==> src/rtl/alu_seq_unit.sv <==
// Multi-beat ALU (binary/BCD add-sub, logic, shifts), one DATA_W slice per clock, carry chained between slices.
// Latency: done pulses nbeats edges after start is sampled; start is ignored while busy (no other backpressure).
module alu_seq_unit #(
  parameter int DATA_W  = 8,
  parameter int BEATS   = 2,
  parameter int DECIMAL = 1
) (
  input  logic                         clk,
  input  logic                         reset_n,
  input  logic                         start,
  input  logic [2:0]                   op,
  input  logic                         sub,
  input  logic                         dec_en,
  input  logic [$clog2(BEATS+1)-1:0]   nbeats,
  input  logic [DATA_W*BEATS-1:0]      a,
  input  logic [DATA_W*BEATS-1:0]      b,
  input  logic                         c_in,
  output logic                         busy,
  output logic                         done,
  output logic [DATA_W*BEATS-1:0]      result,
  output logic                         c_out,
  output logic                         v_out,
  output logic                         n_out,
  output logic                         z_out
);

  localparam int W    = DATA_W * BEATS;
  localparam int NB_W = $clog2(BEATS + 1);
  localparam bit HAS_BCD = (DECIMAL != 0);

  localparam logic [2:0] OP_ORA  = 3'd0;
  localparam logic [2:0] OP_AND  = 3'd1;
  localparam logic [2:0] OP_EOR  = 3'd2;
  localparam logic [2:0] OP_ADC  = 3'd3;
  localparam logic [2:0] OP_SHR  = 3'd4;
  localparam logic [2:0] OP_ASR  = 3'd5;
  localparam logic [2:0] OP_SHL  = 3'd6;
  localparam logic [2:0] OP_ORA2 = 3'd7;

  typedef enum logic [1:0] {S_IDLE, S_RUN, S_DONE} state_e;

  state_e            state_q, state_d;
  logic [W-1:0]      a_q, a_d, b_q, b_d, work_q, work_d, result_q, result_d;
  logic [2:0]        op_q, op_d;
  logic              dec_q, dec_d, sub_q, sub_d, carry_q, carry_d, z_acc_q, z_acc_d;
  logic [NB_W-1:0]   nb_q, nb_d, cnt_q, cnt_d;
  logic              busy_q, busy_d, done_q, done_d;
  logic              c_out_q, c_out_d, v_out_q, v_out_d, n_out_q, n_out_d, z_out_q, z_out_d;

  logic              msb_first, last_beat, sl_cout, pre_msb, nc;
  logic [NB_W-1:0]   idx, nb_clamp;
  logic [DATA_W-1:0] a_sl, b_sl, sl_res;
  logic [4:0]        nsum;
  logic [3:0]        nib;

  // Slice datapath: one slice selected by idx, carry-in from the previous beat.
  always_comb begin
    msb_first = (op_q == OP_SHR) || (op_q == OP_ASR);
    last_beat = (cnt_q == nb_q - NB_W'(1));
    idx       = msb_first ? (nb_q - NB_W'(1) - cnt_q) : cnt_q;
    a_sl      = '0;
    b_sl      = '0;
    for (int s = 0; s < BEATS; s++) begin
      if (NB_W'(s) == idx) begin
        a_sl = a_q[s*DATA_W +: DATA_W];
        b_sl = b_q[s*DATA_W +: DATA_W];
      end
    end
    sl_res  = '0;
    sl_cout = carry_q;
    pre_msb = 1'b0;
    nc      = carry_q;
    nsum    = '0;
    nib     = '0;
    case (op_q)
      OP_AND: sl_res = a_sl & b_sl;
      OP_EOR: sl_res = a_sl ^ b_sl;
      OP_ADC: begin
        for (int n = 0; n < DATA_W/4; n++) begin
          nsum    = {1'b0, a_sl[4*n +: 4]} + {1'b0, b_sl[4*n +: 4]} + {4'b0, nc};
          pre_msb = nsum[3];
          nib     = nsum[3:0];
          if (dec_q && !sub_q) begin
            nc = nsum[4] | (nsum > 5'd9);
            if (nc) nib = nsum[3:0] + 4'd6;
          end else if (dec_q) begin
            nc = nsum[4];
            if (!nc) nib = nsum[3:0] + 4'hA;
          end else begin
            nc = nsum[4];
          end
          sl_res[4*n +: 4] = nib;
        end
        sl_cout = nc;
      end
      OP_SHL: {sl_cout, sl_res} = {a_sl, carry_q};
      OP_SHR: {sl_res, sl_cout} = {carry_q, a_sl};
      // The top slice is processed first and feeds back its own sign bit.
      OP_ASR: {sl_res, sl_cout} = {((cnt_q == '0) ? a_sl[DATA_W-1] : carry_q), a_sl};
      default: sl_res = a_sl | b_sl;
    endcase
  end

  always_comb begin
    state_d  = state_q;
    a_d      = a_q;
    b_d      = b_q;
    op_d     = op_q;
    dec_d    = dec_q;
    sub_d    = sub_q;
    carry_d  = carry_q;
    z_acc_d  = z_acc_q;
    nb_d     = nb_q;
    cnt_d    = cnt_q;
    work_d   = work_q;
    result_d = result_q;
    c_out_d  = c_out_q;
    v_out_d  = v_out_q;
    n_out_d  = n_out_q;
    z_out_d  = z_out_q;
    busy_d   = 1'b0;
    done_d   = 1'b0;
    nb_clamp = (nbeats == '0) ? NB_W'(1) :
               (nbeats > NB_W'(BEATS)) ? NB_W'(BEATS) : nbeats;
    case (state_q)
      S_RUN: begin
        busy_d = 1'b1;
        for (int s = 0; s < BEATS; s++) begin
          if (NB_W'(s) == idx) work_d[s*DATA_W +: DATA_W] = sl_res;
        end
        carry_d = sl_cout;
        z_acc_d = z_acc_q & (sl_res == '0);
        cnt_d   = cnt_q + NB_W'(1);
        if (last_beat) begin
          state_d  = S_DONE;
          busy_d   = 1'b0;
          done_d   = 1'b1;
          result_d = work_d;
          c_out_d  = sl_cout;
          v_out_d  = (op_q == OP_ADC) && (a_sl[DATA_W-1] == b_sl[DATA_W-1]) &&
                     (a_sl[DATA_W-1] != pre_msb);
          z_out_d  = z_acc_d;
          n_out_d  = 1'b0;
          for (int s = 0; s < BEATS; s++) begin
            if (NB_W'(s) == nb_q - NB_W'(1)) n_out_d = work_d[s*DATA_W + DATA_W - 1];
          end
        end
      end
      default: begin
        state_d = S_IDLE;
        if (start) begin
          state_d = S_RUN;
          busy_d  = 1'b1;
          a_d     = a;
          b_d     = (sub && op == OP_ADC) ? ~b : b;
          op_d    = op;
          dec_d   = dec_en & HAS_BCD;
          sub_d   = sub;
          carry_d = c_in;
          nb_d    = nb_clamp;
          cnt_d   = '0;
          z_acc_d = 1'b1;
          work_d  = '0;
        end
      end
    endcase
  end

  always_ff @(posedge clk or negedge reset_n) begin
    if (!reset_n) begin
      state_q  <= S_IDLE;
      a_q      <= '0;
      b_q      <= '0;
      op_q     <= OP_ORA;
      dec_q    <= 1'b0;
      sub_q    <= 1'b0;
      carry_q  <= 1'b0;
      z_acc_q  <= 1'b1;
      nb_q     <= NB_W'(1);
      cnt_q    <= '0;
      work_q   <= '0;
      result_q <= '0;
      c_out_q  <= 1'b0;
      v_out_q  <= 1'b0;
      n_out_q  <= 1'b0;
      z_out_q  <= 1'b0;
      busy_q   <= 1'b0;
      done_q   <= 1'b0;
    end else begin
      state_q  <= state_d;
      a_q      <= a_d;
      b_q      <= b_d;
      op_q     <= op_d;
      dec_q    <= dec_d;
      sub_q    <= sub_d;
      carry_q  <= carry_d;
      z_acc_q  <= z_acc_d;
      nb_q     <= nb_d;
      cnt_q    <= cnt_d;
      work_q   <= work_d;
      result_q <= result_d;
      c_out_q  <= c_out_d;
      v_out_q  <= v_out_d;
      n_out_q  <= n_out_d;
      z_out_q  <= z_out_d;
      busy_q   <= busy_d;
      done_q   <= done_d;
    end
  end

  assign busy   = busy_q;
  assign done   = done_q;
  assign result = result_q;
  assign c_out  = c_out_q;
  assign v_out  = v_out_q;
  assign n_out  = n_out_q;
  assign z_out  = z_out_q;

endmodule

==> config.mk <==
export PLATFORM = asap7
export DESIGN_NAME = alu_seq_unit
export DESIGN_NICKNAME = d
export VERILOG_FILES = /design/src/rtl/alu_seq_unit.sv
export SDC_FILE = /design/constraint.sdc
export NUM_CORES = 1
export LEC_CHECK = 0
export BUFFER_PORTS_ARGS = -buffer_cell BUFx2_ASAP7_75t_R
export CAP_MARGIN = 20
export CORE_MARGIN = 1
export CORE_UTILIZATION = 25
export CORNER = BC
export CTS_CLUSTER_SIZE = 40
export DETAILED_ROUTE_END_ITERATION = 8
export SLEW_MARGIN = 20
export SYNTH_ARGS = -nofsm -noshare
export SYNTH_HDL_FRONTEND = slang
export SYNTH_SLANG_ARGS = --single-unit
==> constraint.sdc <==
# times in ps, capacitances in fF
create_clock -name clk -period 810 [get_ports clk]
set_input_delay 162 -clock clk [delete_from_list [all_inputs] [get_ports clk]]
set_output_delay 162 -clock clk [all_outputs]
set_load 0.5 [all_outputs]
==> out/qor.yml, run 1 <==
run_status: "completed"
slew_headroom_pct: 27.6
fin_util_pct: 28.7
cts_made_buffers: 9
crit_top_cell: "FAx1"
worst_path_dominant_cell_family: "adder cells"
hold_ws_ps: 39.9
syn_area_um2: 87.2
period_share_pct: 90.0
pin_count: 65
postSynthCellCount: 649
mostFrequentLayoutCells: "83 x DFFASRHQNx1, 83 x TIEHIx1, 64 x INVx1"
gp_congestion: 0.576
ys_warn_count: 1
yosysUniqueCellTypes: 48
wl_m2_um: 875
slowest_stage: "FAx1"
m3_length_um: 876
async_flop_share_pct: 100
initial_utilization_pct: 25.5
grtUsageTotal_pct: 5.57
tightest_slew_ps: 232
period_minus_slack_ps: 729
clockRootBuffer: "BUFx4"
clk_pin_slew_ps: 22
fin_skew_ps: 4.09
grt_pass1_wl_mm: 3.03
max-clock-path-buffers: 2
drv_slew: 0
route.final.wire_length_mm: 1.96
maxCapViolCount: 0
cts_setup_buffers: 0
cts-resized-gates: 0
die_height_um: 20.7
drtIter0Drc: 144
cts_num_sinks: 83
dp_hpwl_mm: 1.45
ys_seq_area_share_pct: 36.1
portBuffers: 63
end_kind: "register"
setup_tns_ps: 0
setup_viol: 0
min_path_type: "register to register"
cp_max_fo: 19
hold_buffers: 0
drc: 0
syn_area_per_cell_um2: 0.134
drtAntennaViolNets: 0
cp_data_arrival_time_ps: 770
via_per_inst: 7.05
grt_pass1_vias: 5511
grt_overflow: 0
firstDrtPassIters: 3
num_rows: 68
cp-start-kind: "register"
grt_max_degree: 52
dr.max_layer_used: "M5"
coreArea_um2: 342
die_w_um: 20.7
drt-wirelength-per-cell_um: 2.16
critPathRequiredTime_ps: 850
cts_max_level: 3
clk_latency_ps: 52
hold_viol_final: 0
synth_seq_cells: 83
route.vias.total: 6398
dieArea_um2: 427
syn_to_final_growth_pct: 12.7
critPathMaxStageDelay_ps: 106
fmax_ghz: 1.37
layout.nets: 815
synth_ff_type: "DFFASRHQNx1"
drive_gt1_share_pct: 34.6
crit_chain: "INVx3, OR4x1, AO21x1, AND2x4, OA22x2, INVx1, FAx1, OA21x2, MAJx2, FAx1, AOI21x1, FAx1, FAx1, INVx1, AND3x1, OA31x2, OA22x2, OA31x2, OA21x2, OA31x2"
rsz0062_at_grt: "false"
cts_tree: "built"
crit_buf_inv: 3
n_antenna_cell: 0
routed-wl-m4_um: 176
worstSetupPathType: "register to register"
worst paths after layout:
check,cells after the start,from,slack (ps),end
setup reg to reg,20,cnt_q[0],81,n_out
setup / recovery,20,cnt_q[0],81,n_out
max in group asynchronous,2,reset_n,569,nb_q[0]
hold reg to reg,1,c_out,40,c_out
hold / removal,1,c_out,40,c_out
min in group asynchronous,1,reset_n,124,work_q[10]
area by class of cell:
class                           count  area [um^2]
Clock buffer                       10         1.09
Clock inverter                      6        0.773
Fill cell                        1598          244
Inverter                           68         3.05
Multi-Input combinational cell    453         49.1
Sequential cell                    83         31.5
Tap cell                          136         3.97
Tie cell                           83         3.63
Timing Repair Buffer               69         5.12
cells in the mapped netlist, drive strengths merged (4+ instances only):
master      n  area share (%)
DFFASRHQN  83              36
INV        68             3.5
AO21       63             6.3
OA21       56             6.6
NAND2      51             5.1
BUF        44             4.0
AND2       36             3.7
AND3       32             3.2
OR3        28             2.8
NOR2       24             2.5
OA211      24             3.2
OAI21      23             3.1
XNOR2      14             2.6
XOR2       12             2.2
OA22       10             1.7
OR2        10             1.0
AO221       9             1.5
AOI21       8             1.1
OA31        6             1.5
OAI22       6             1.0
AO32        5            0.67
FA          5             1.2
AND4        4            0.47
OR4         4            0.47
layer usage:
layer,up-vias,GRT usage [%]
M2,3670,14.6
M4,24,1.90
M6,0,0
M1,2389,-
M3,315,9.78
M5,0,1.07
M7,-,0
flip-flops by register name, summed over array words and instances, names as in the netlist, 2 cells and up:
| name | cells |
|---|---|
| nb_q | 2 |
| work_q | 16 |
| a_q | 16 |
| result | 16 |
| b_q | 16 |
| cnt_q | 2 |
| state_q | 2 |
| op_q | 3 |
logic make-up (layout without fill, tap and decap cells):
family / Yosys count / in the layout / synth area share, %
and+or+nand+nor: 197 / 197 / 20.7
xor gates and xnor gates: 26 / 26 / 4.83
DFF: 83 / 83 / 36.1
buffers and inverters: 112 / 153 / 7.51
adders and majority gates: 8 / 8 / 1.62
AOI/OAI and AO/OA: 222 / 222 / 29.2
other: 1 / 83 / 0.0502
worst register-to-register path, stage delays in order (launching register included):
cell and delay, ps:
DFFASRHQNx1 68, INVx3 30, OR4x1 38, AO21x1 35, AND2x4 32, OA22x2 32, INVx1 16, FAx1 20
OA21x2 21, MAJx2 21, FAx1 75, AOI21x1 22, FAx1 37, FAx1 106, INVx1 35, AND3x1 25
OA31x2 20, OA22x2 18, OA31x2 26, OA21x2 21, OA31x2 20
stage by stage:
stage / std cells / cell area (um^2) / worst slack (ps)
3_3_place_gp: 892 / 96.3 / 92.9
4_1_cts: 908 / 98.2 / 86.9
3_5_place_dp: 892 / 96.3 / 90.2
5_1_grt: 908 / 98.2 / 58.2
6_report: 908 / 98.2 / 80.7
2_1_floorplan: 731 / 90.7 / 162
Power of run 1 is left out: the tool's default activity adds up to more than one toggle a clock period on the data nets, which glitch-free logic cannot reach.
==> run 2, diff against run 1 <==
ABC_AREA = 1   (was unset)
==> out/qor.yml, run 2 <==
drive_gt1_share_pct: 20.1  # was 34.6%
initial_utilization_pct: 25.4  # was 25.5%
min_path_type: "register to register"  # unchanged
layout.nets: 847  # was 815
synth_area_leaders: "DFFASRHQNx1 36%, NOR2x1 11%, OAI21x1 6.3%"  # was DFFASRHQNx1 36%, OA21x2 6.6%, AO21x1 6.3%
via_per_inst: 6.36  # was 7.05
run_status: "completed"  # unchanged
period_share_pct: 90.0  # about the same
synth_seq_cells: 83  # unchanged
die_height_um: 20.6  # was 20.7 um
drt-wirelength-per-cell_um: 1.87  # was 2.16 um
clockRootBuffer: "BUFx4"  # unchanged
crit_buf_inv: 8  # was 3
dieArea_um2: 425  # was 427 um^2
ys_seq_area_share_pct: 36.3  # was 36.1%
drc: 0  # unchanged
dp_hpwl_mm: 1.37  # was 1.45 mm
setup_viol: 0  # unchanged
syn_area_per_cell_um2: 0.130  # was 0.134 um^2
cts-resized-gates: 0  # unchanged
grtUsageTotal_pct: 5.19  # was 5.57%
drv_slew: 0  # unchanged
async_flop_share_pct: 100  # unchanged
cp_max_fo: 10  # was 19
ys_warn_count: 1  # unchanged
worstSetupPathType: "register to register"  # unchanged
synth_commonest_cells: "109 x NOR2x1, 94 x INVx1, 83 x DFFASRHQNx1, 52 x AO21x1, 49 x NAND2x1"  # was 83 x DFFASRHQNx1, 64 x INVx1, 63 x AO21x1, 56 x OA21x2, 51 x NAND2x1
synth_most_common_cell: "NOR2x1"  # was DFFASRHQNx1
maxCapViolCount: 0  # unchanged
slowest_stage: "FAx1"  # unchanged
cts_num_sinks: 83  # unchanged
grt_overflow: 0  # unchanged
cts_setup_buffers: 0  # unchanged
cp_data_arrival_time_ps: 770  # about the same
placed_area_um2: 97.0  # was 96.3 um^2
cp-start-kind: "register"  # unchanged
drtAntennaViolNets: 0  # unchanged
num_rows: 68  # unchanged
tightest_slew_ps: 196  # was 232 ps
path_depth: 27  # was 20
netlist.top_cell.by_area: "DFFASRHQNx1"  # unchanged
drtIter0Drc: 137  # was 144
firstDrtPassIters: 4  # was 3
fmax_ghz: 1.37  # about the same
rsz0062_at_grt: "false"  # unchanged
reg2reg_from: "op_q[1]"  # was cnt_q[0]
end_kind: "register"  # unchanged
critPathRequiredTime_ps: 851  # was 850 ps
route.vias.total: 5980  # was 6398
hold_viol_final: 0  # unchanged
cts_tree: "built"  # unchanged
synth_ff_type: "DFFASRHQNx1"  # unchanged
layoutNonFillerInstCount: 940  # was 908
slew_headroom_pct: 38.8  # was 27.6%
mostFrequentLayoutCells: "108 x NOR2x1, 94 x INVx1, 83 x DFFASRHQNx1, 83 x TIEHIx1, 67 x BUFx2"  # was 83 x DFFASRHQNx1, 83 x TIEHIx1, 64 x INVx1
worstReg2RegEnd: "z_out"  # was n_out
min_path_cells: 1  # unchanged
hold_buffers: 0  # unchanged
grt_max_degree: 65  # was 52
portBuffers: 63  # unchanged
n_antenna_cell: 0  # unchanged
hp-start: "work_q[8]"  # was c_out
yosysUniqueCellTypes: 41  # was 48
post-place-cells: 924  # was 892
clk_latency_ps: 49  # was 52 ps
syn_area_um2: 86.6  # was 87.2 um^2
grt_pass1_vias: 5498  # was 5511
coreArea_um2: 341  # was 342 um^2
die_w_um: 20.6  # was 20.7 um
worst_path_dominant_cell_family: "adder cells"  # unchanged
min_to: "work_q[8]"  # was c_out
cts_made_buffers: 9  # unchanged
postSynthCellCount: 665  # was 649
synth_top_area_share_pct: 36.3  # was 36.1%
setup_tns_ps: 0  # unchanged
finalInstanceArea_um2: 98.7  # was 98.2 um^2
rrSetupSlack_ps: 81  # about the same
route.final.wire_length_mm: 1.76  # was 1.96 mm
hold_ws_ps: 38.9  # was 39.9 ps
syn_to_final_growth_pct: 13.9  # was 12.7%
max-clock-path-buffers: 2  # unchanged
pin_count: 65  # unchanged
gp_congestion: 0.552  # was 0.576
rr_worst_depth: 27  # was 20
critPathMaxStageDelay_ps: 80  # was 106 ps
final_common_cell: "NOR2x1"
grt_pass1_wl_mm: 2.84  # was 3.03 mm
clk_pin_slew_ps: 19  # was 22 ps
period_minus_slack_ps: 729  # about the same
cts_max_level: 3  # unchanged
fin_skew_ps: 3.24  # was 4.09 ps
==> run 2: cell types whose count changed in the layout (fill, tap and decap cells not counted), sizes merged, moves of 24 or more <==
cell and change:
INV +33, AOI21 +30, OR3 -28, NOR2 +90, OA21 -42, OAI21 +24
==> run 2: how the worst max path moves through the flow <==
stage | start | end | slack, ps
after detailed placement | op_q[1] | z_out | 91
final | op_q[1] | z_out | 81
after global placement | op_q[1] | z_out | 96
after global routing | op_q[1] | z_out | 49
after floorplan | op_q[1] | n_out | 122
after CTS | op_q[1] | z_out | 86
==> run 2: layout make-up <==
| type | count | area (um^2) |
|---|---|---|
| clock buffer | 15 | 1.62 |
| tap | 136 | 3.97 |
| fill | 1598 | 242 |
| timing repair buffer | 70 | 5.21 |
| multi-input combinational | 447 | 47.9 |
| inverter | 105 | 4.84 |
| tie | 83 | 3.63 |
| clock inverter | 1 | 0.0729 |
| sequential | 83 | 31.5 |
==> run 2: metal layers <==
layer	up-vias	share of wire, %	GRT usage, %	routed length, um
M7	-	0	0	0
M6	0	0	0	0
M5	0	1.5	0.949	27
M4	25	8.0	1.85	141
M3	257	43	8.90	763
M2	3347	47	13.8	825
M1	2351	-	-	-
==> run 2: per-stage QoR <==
step	setup WS, ps	util, %
after floorplan	122	-
after global placement	96.2	28.4
after detailed placement	91.0	28.4
after CTS	86.2	28.9
after global routing	48.9	28.9
final	81.1	28.9
==> run 2: cell families (layout without fill, tap and decap cells) <==
logic type	count (synthesis)	count (layout)	synth area share [%]
AOI/OAI and AO/OA	208	208	27.6
xor gates and xnor gates	5	5	0.942
adders and majority gates	5	5	1.18
buffers and inverters	134	191	8.41
DFF	83	83	36.3
other	1	83	0.0505
and+or+nand+nor	229	229	25.5
Power of run 2 is left out for the same reason.
==> run 3, diff against run 2 <==
==> constraint.sdc (replaced) <==
# times in ps, capacitances in fF
create_clock -name clk -period 810 [get_ports clk]
set_input_delay 40.5 -clock clk [delete_from_list [all_inputs] [get_ports clk]]
set_output_delay 40.5 -clock clk [all_outputs]
set_load 0.5 [all_outputs]
==> out/qor.yml, run 3 (synthesis results as in run 2) <==
run_status: "completed"  # unchanged
drc: 0  # unchanged
portBuffers: 63  # unchanged
cts-resized-gates: 0  # unchanged
layoutNonFillerInstCount: 957  # was 940
placed_area_um2: 97.0  # unchanged
coreArea_um2: 341  # unchanged
grt_max_degree: 60  # was 65
gp_congestion: 0.551  # was 0.552
cp-start-kind: "register"  # unchanged
grt_pass1_wl_mm: 2.84  # about the same
drtAntennaViolNets: 0  # unchanged
setup_viol: 0  # unchanged
die_height_um: 20.6  # unchanged
clockRootBuffer: "BUFx4"  # unchanged
wl_m2_um: 833  # was 825 um
post-place-cells: 924  # unchanged
period_minus_slack_ps: 718  # was 729 ps
drv_slew: 0  # unchanged
firstDrtPassIters: 4  # unchanged
worstSetupPathType: "register to register"  # unchanged
slowest_stage: "FAx1"  # unchanged
end_kind: "register"  # unchanged
clk_pin_slew_ps: 19  # about the same
initial_utilization_pct: 25.4  # unchanged
m3_length_um: 764  # was 763 um
route.final.wire_length_mm: 1.77  # was 1.76 mm
drive_gt1_share_pct: 21.8  # was 20.1%
critPathMaxStageDelay_ps: 80  # about the same
n_antenna_cell: 0  # unchanged
setup_tns_ps: 0  # unchanged
dr.max_layer_used: "M5"  # unchanged
cts_setup_buffers: 0  # unchanged
cp_data_arrival_time_ps: 759  # was 770 ps
hold_buffers: 11  # was 0
tightest_slew_ps: 197  # was 196 ps
clk_latency_ps: 50  # was 49 ps
num_rows: 68  # unchanged
fin_util_pct: 29.4  # was 28.9%
cts_made_buffers: 9  # unchanged
cp_max_fo: 10  # unchanged
route.vias.total: 6075  # was 5980
layout.nets: 864  # was 847
dieArea_um2: 425  # unchanged
finalInstanceArea_um2: 100  # was 98.7 um^2
fin_skew_ps: 4.14  # was 3.24 ps
hold_viol_final: 0  # unchanged
cts_tree: "built"  # unchanged
routed-wl-m4_um: 147  # was 141 um
cts_max_level: 3  # unchanged
cts_num_sinks: 83  # unchanged
fmax_ghz: 1.39  # was 1.37 GHz
die_w_um: 20.6  # unchanged
via_per_inst: 6.35  # was 6.36
rsz0062_at_grt: "false"  # unchanged
slew_headroom_pct: 38.4  # was 38.8%
maxCapViolCount: 0  # unchanged
critPathRequiredTime_ps: 851  # about the same
grt_pass1_vias: 5378  # was 5498
dp_hpwl_mm: 1.38  # was 1.37 mm
grt_overflow: 0  # unchanged
mostFrequentLayoutCells: "108 x NOR2x1, 94 x INVx1, 83 x DFFASRHQNx1, 83 x TIEHIx1, 82 x BUFx2"  # was 108 x NOR2x1, 94 x INVx1, 83 x DFFASRHQNx1, 83 x TIEHIx1, 67 x BUFx2
period_share_pct: 88.6  # was 90.0%
crit_buf_inv: 8  # unchanged
pin_count: 65  # unchanged
syn_to_final_growth_pct: 15.6  # was 13.9%
grtUsageTotal_pct: 5.19  # about the same
worst_path_dominant_cell_family: "adder cells"  # unchanged
drt-wirelength-per-cell_um: 1.85  # was 1.87 um
final_common_cell: "NOR2x1"  # unchanged
max-clock-path-buffers: 2  # unchanged
drtIter0Drc: 83  # was 137
min_path_type: "primary input to register"  # was register to register
run 3: final cells by class:
cell class                      instances  area, um^2
Clock inverter                          2       0.175
Tie cell                               83        3.63
Timing Repair Buffer                   87        6.44
Multi-Input combinational cell        447        47.9
Sequential cell                        83        31.5
Tap cell                              136        3.97
Fill cell                            1572         241
Clock buffer                           14        1.76
Inverter                              105        4.84
run 3: path summary, 6_finish.rpt:
check / start / to / slack, ps / cells after the start
max: op_q[1] / z_out / 92 / 27
min: a[13] / a_q[13] / 4 / 2
max reg2reg: op_q[1] / z_out / 92 / 27
min reg2reg: work_q[9] / work_q[9] / 39 / 1
max in group asynchronous: reset_n / nb_q[0] / 673 / 3
min in group asynchronous: reset_n / c_out / 10 / 2
run 3: through the flow:
step	setup slack [ps]	hold slack [ps]
5_1_grt	57.1	0.324
2_1_floorplan	122	14.7
4_1_cts	95.5	0.209
3_5_place_dp	99.9	38.2
6_report	92.3	3.63
3_3_place_gp	104	37.8
run 3: per-layer routing:
| metal | vias up | track usage (%) |
|---|---|---|
| M6 | 0 | 0 |
| M5 | 0 | 0.977 |
| M2 | 3421 | 13.6 |
| M4 | 25 | 1.99 |
| M1 | 2385 | - |
| M7 | - | 0 |
| M3 | 244 | 8.96 |
Power of run 3 is left out for the same reason.
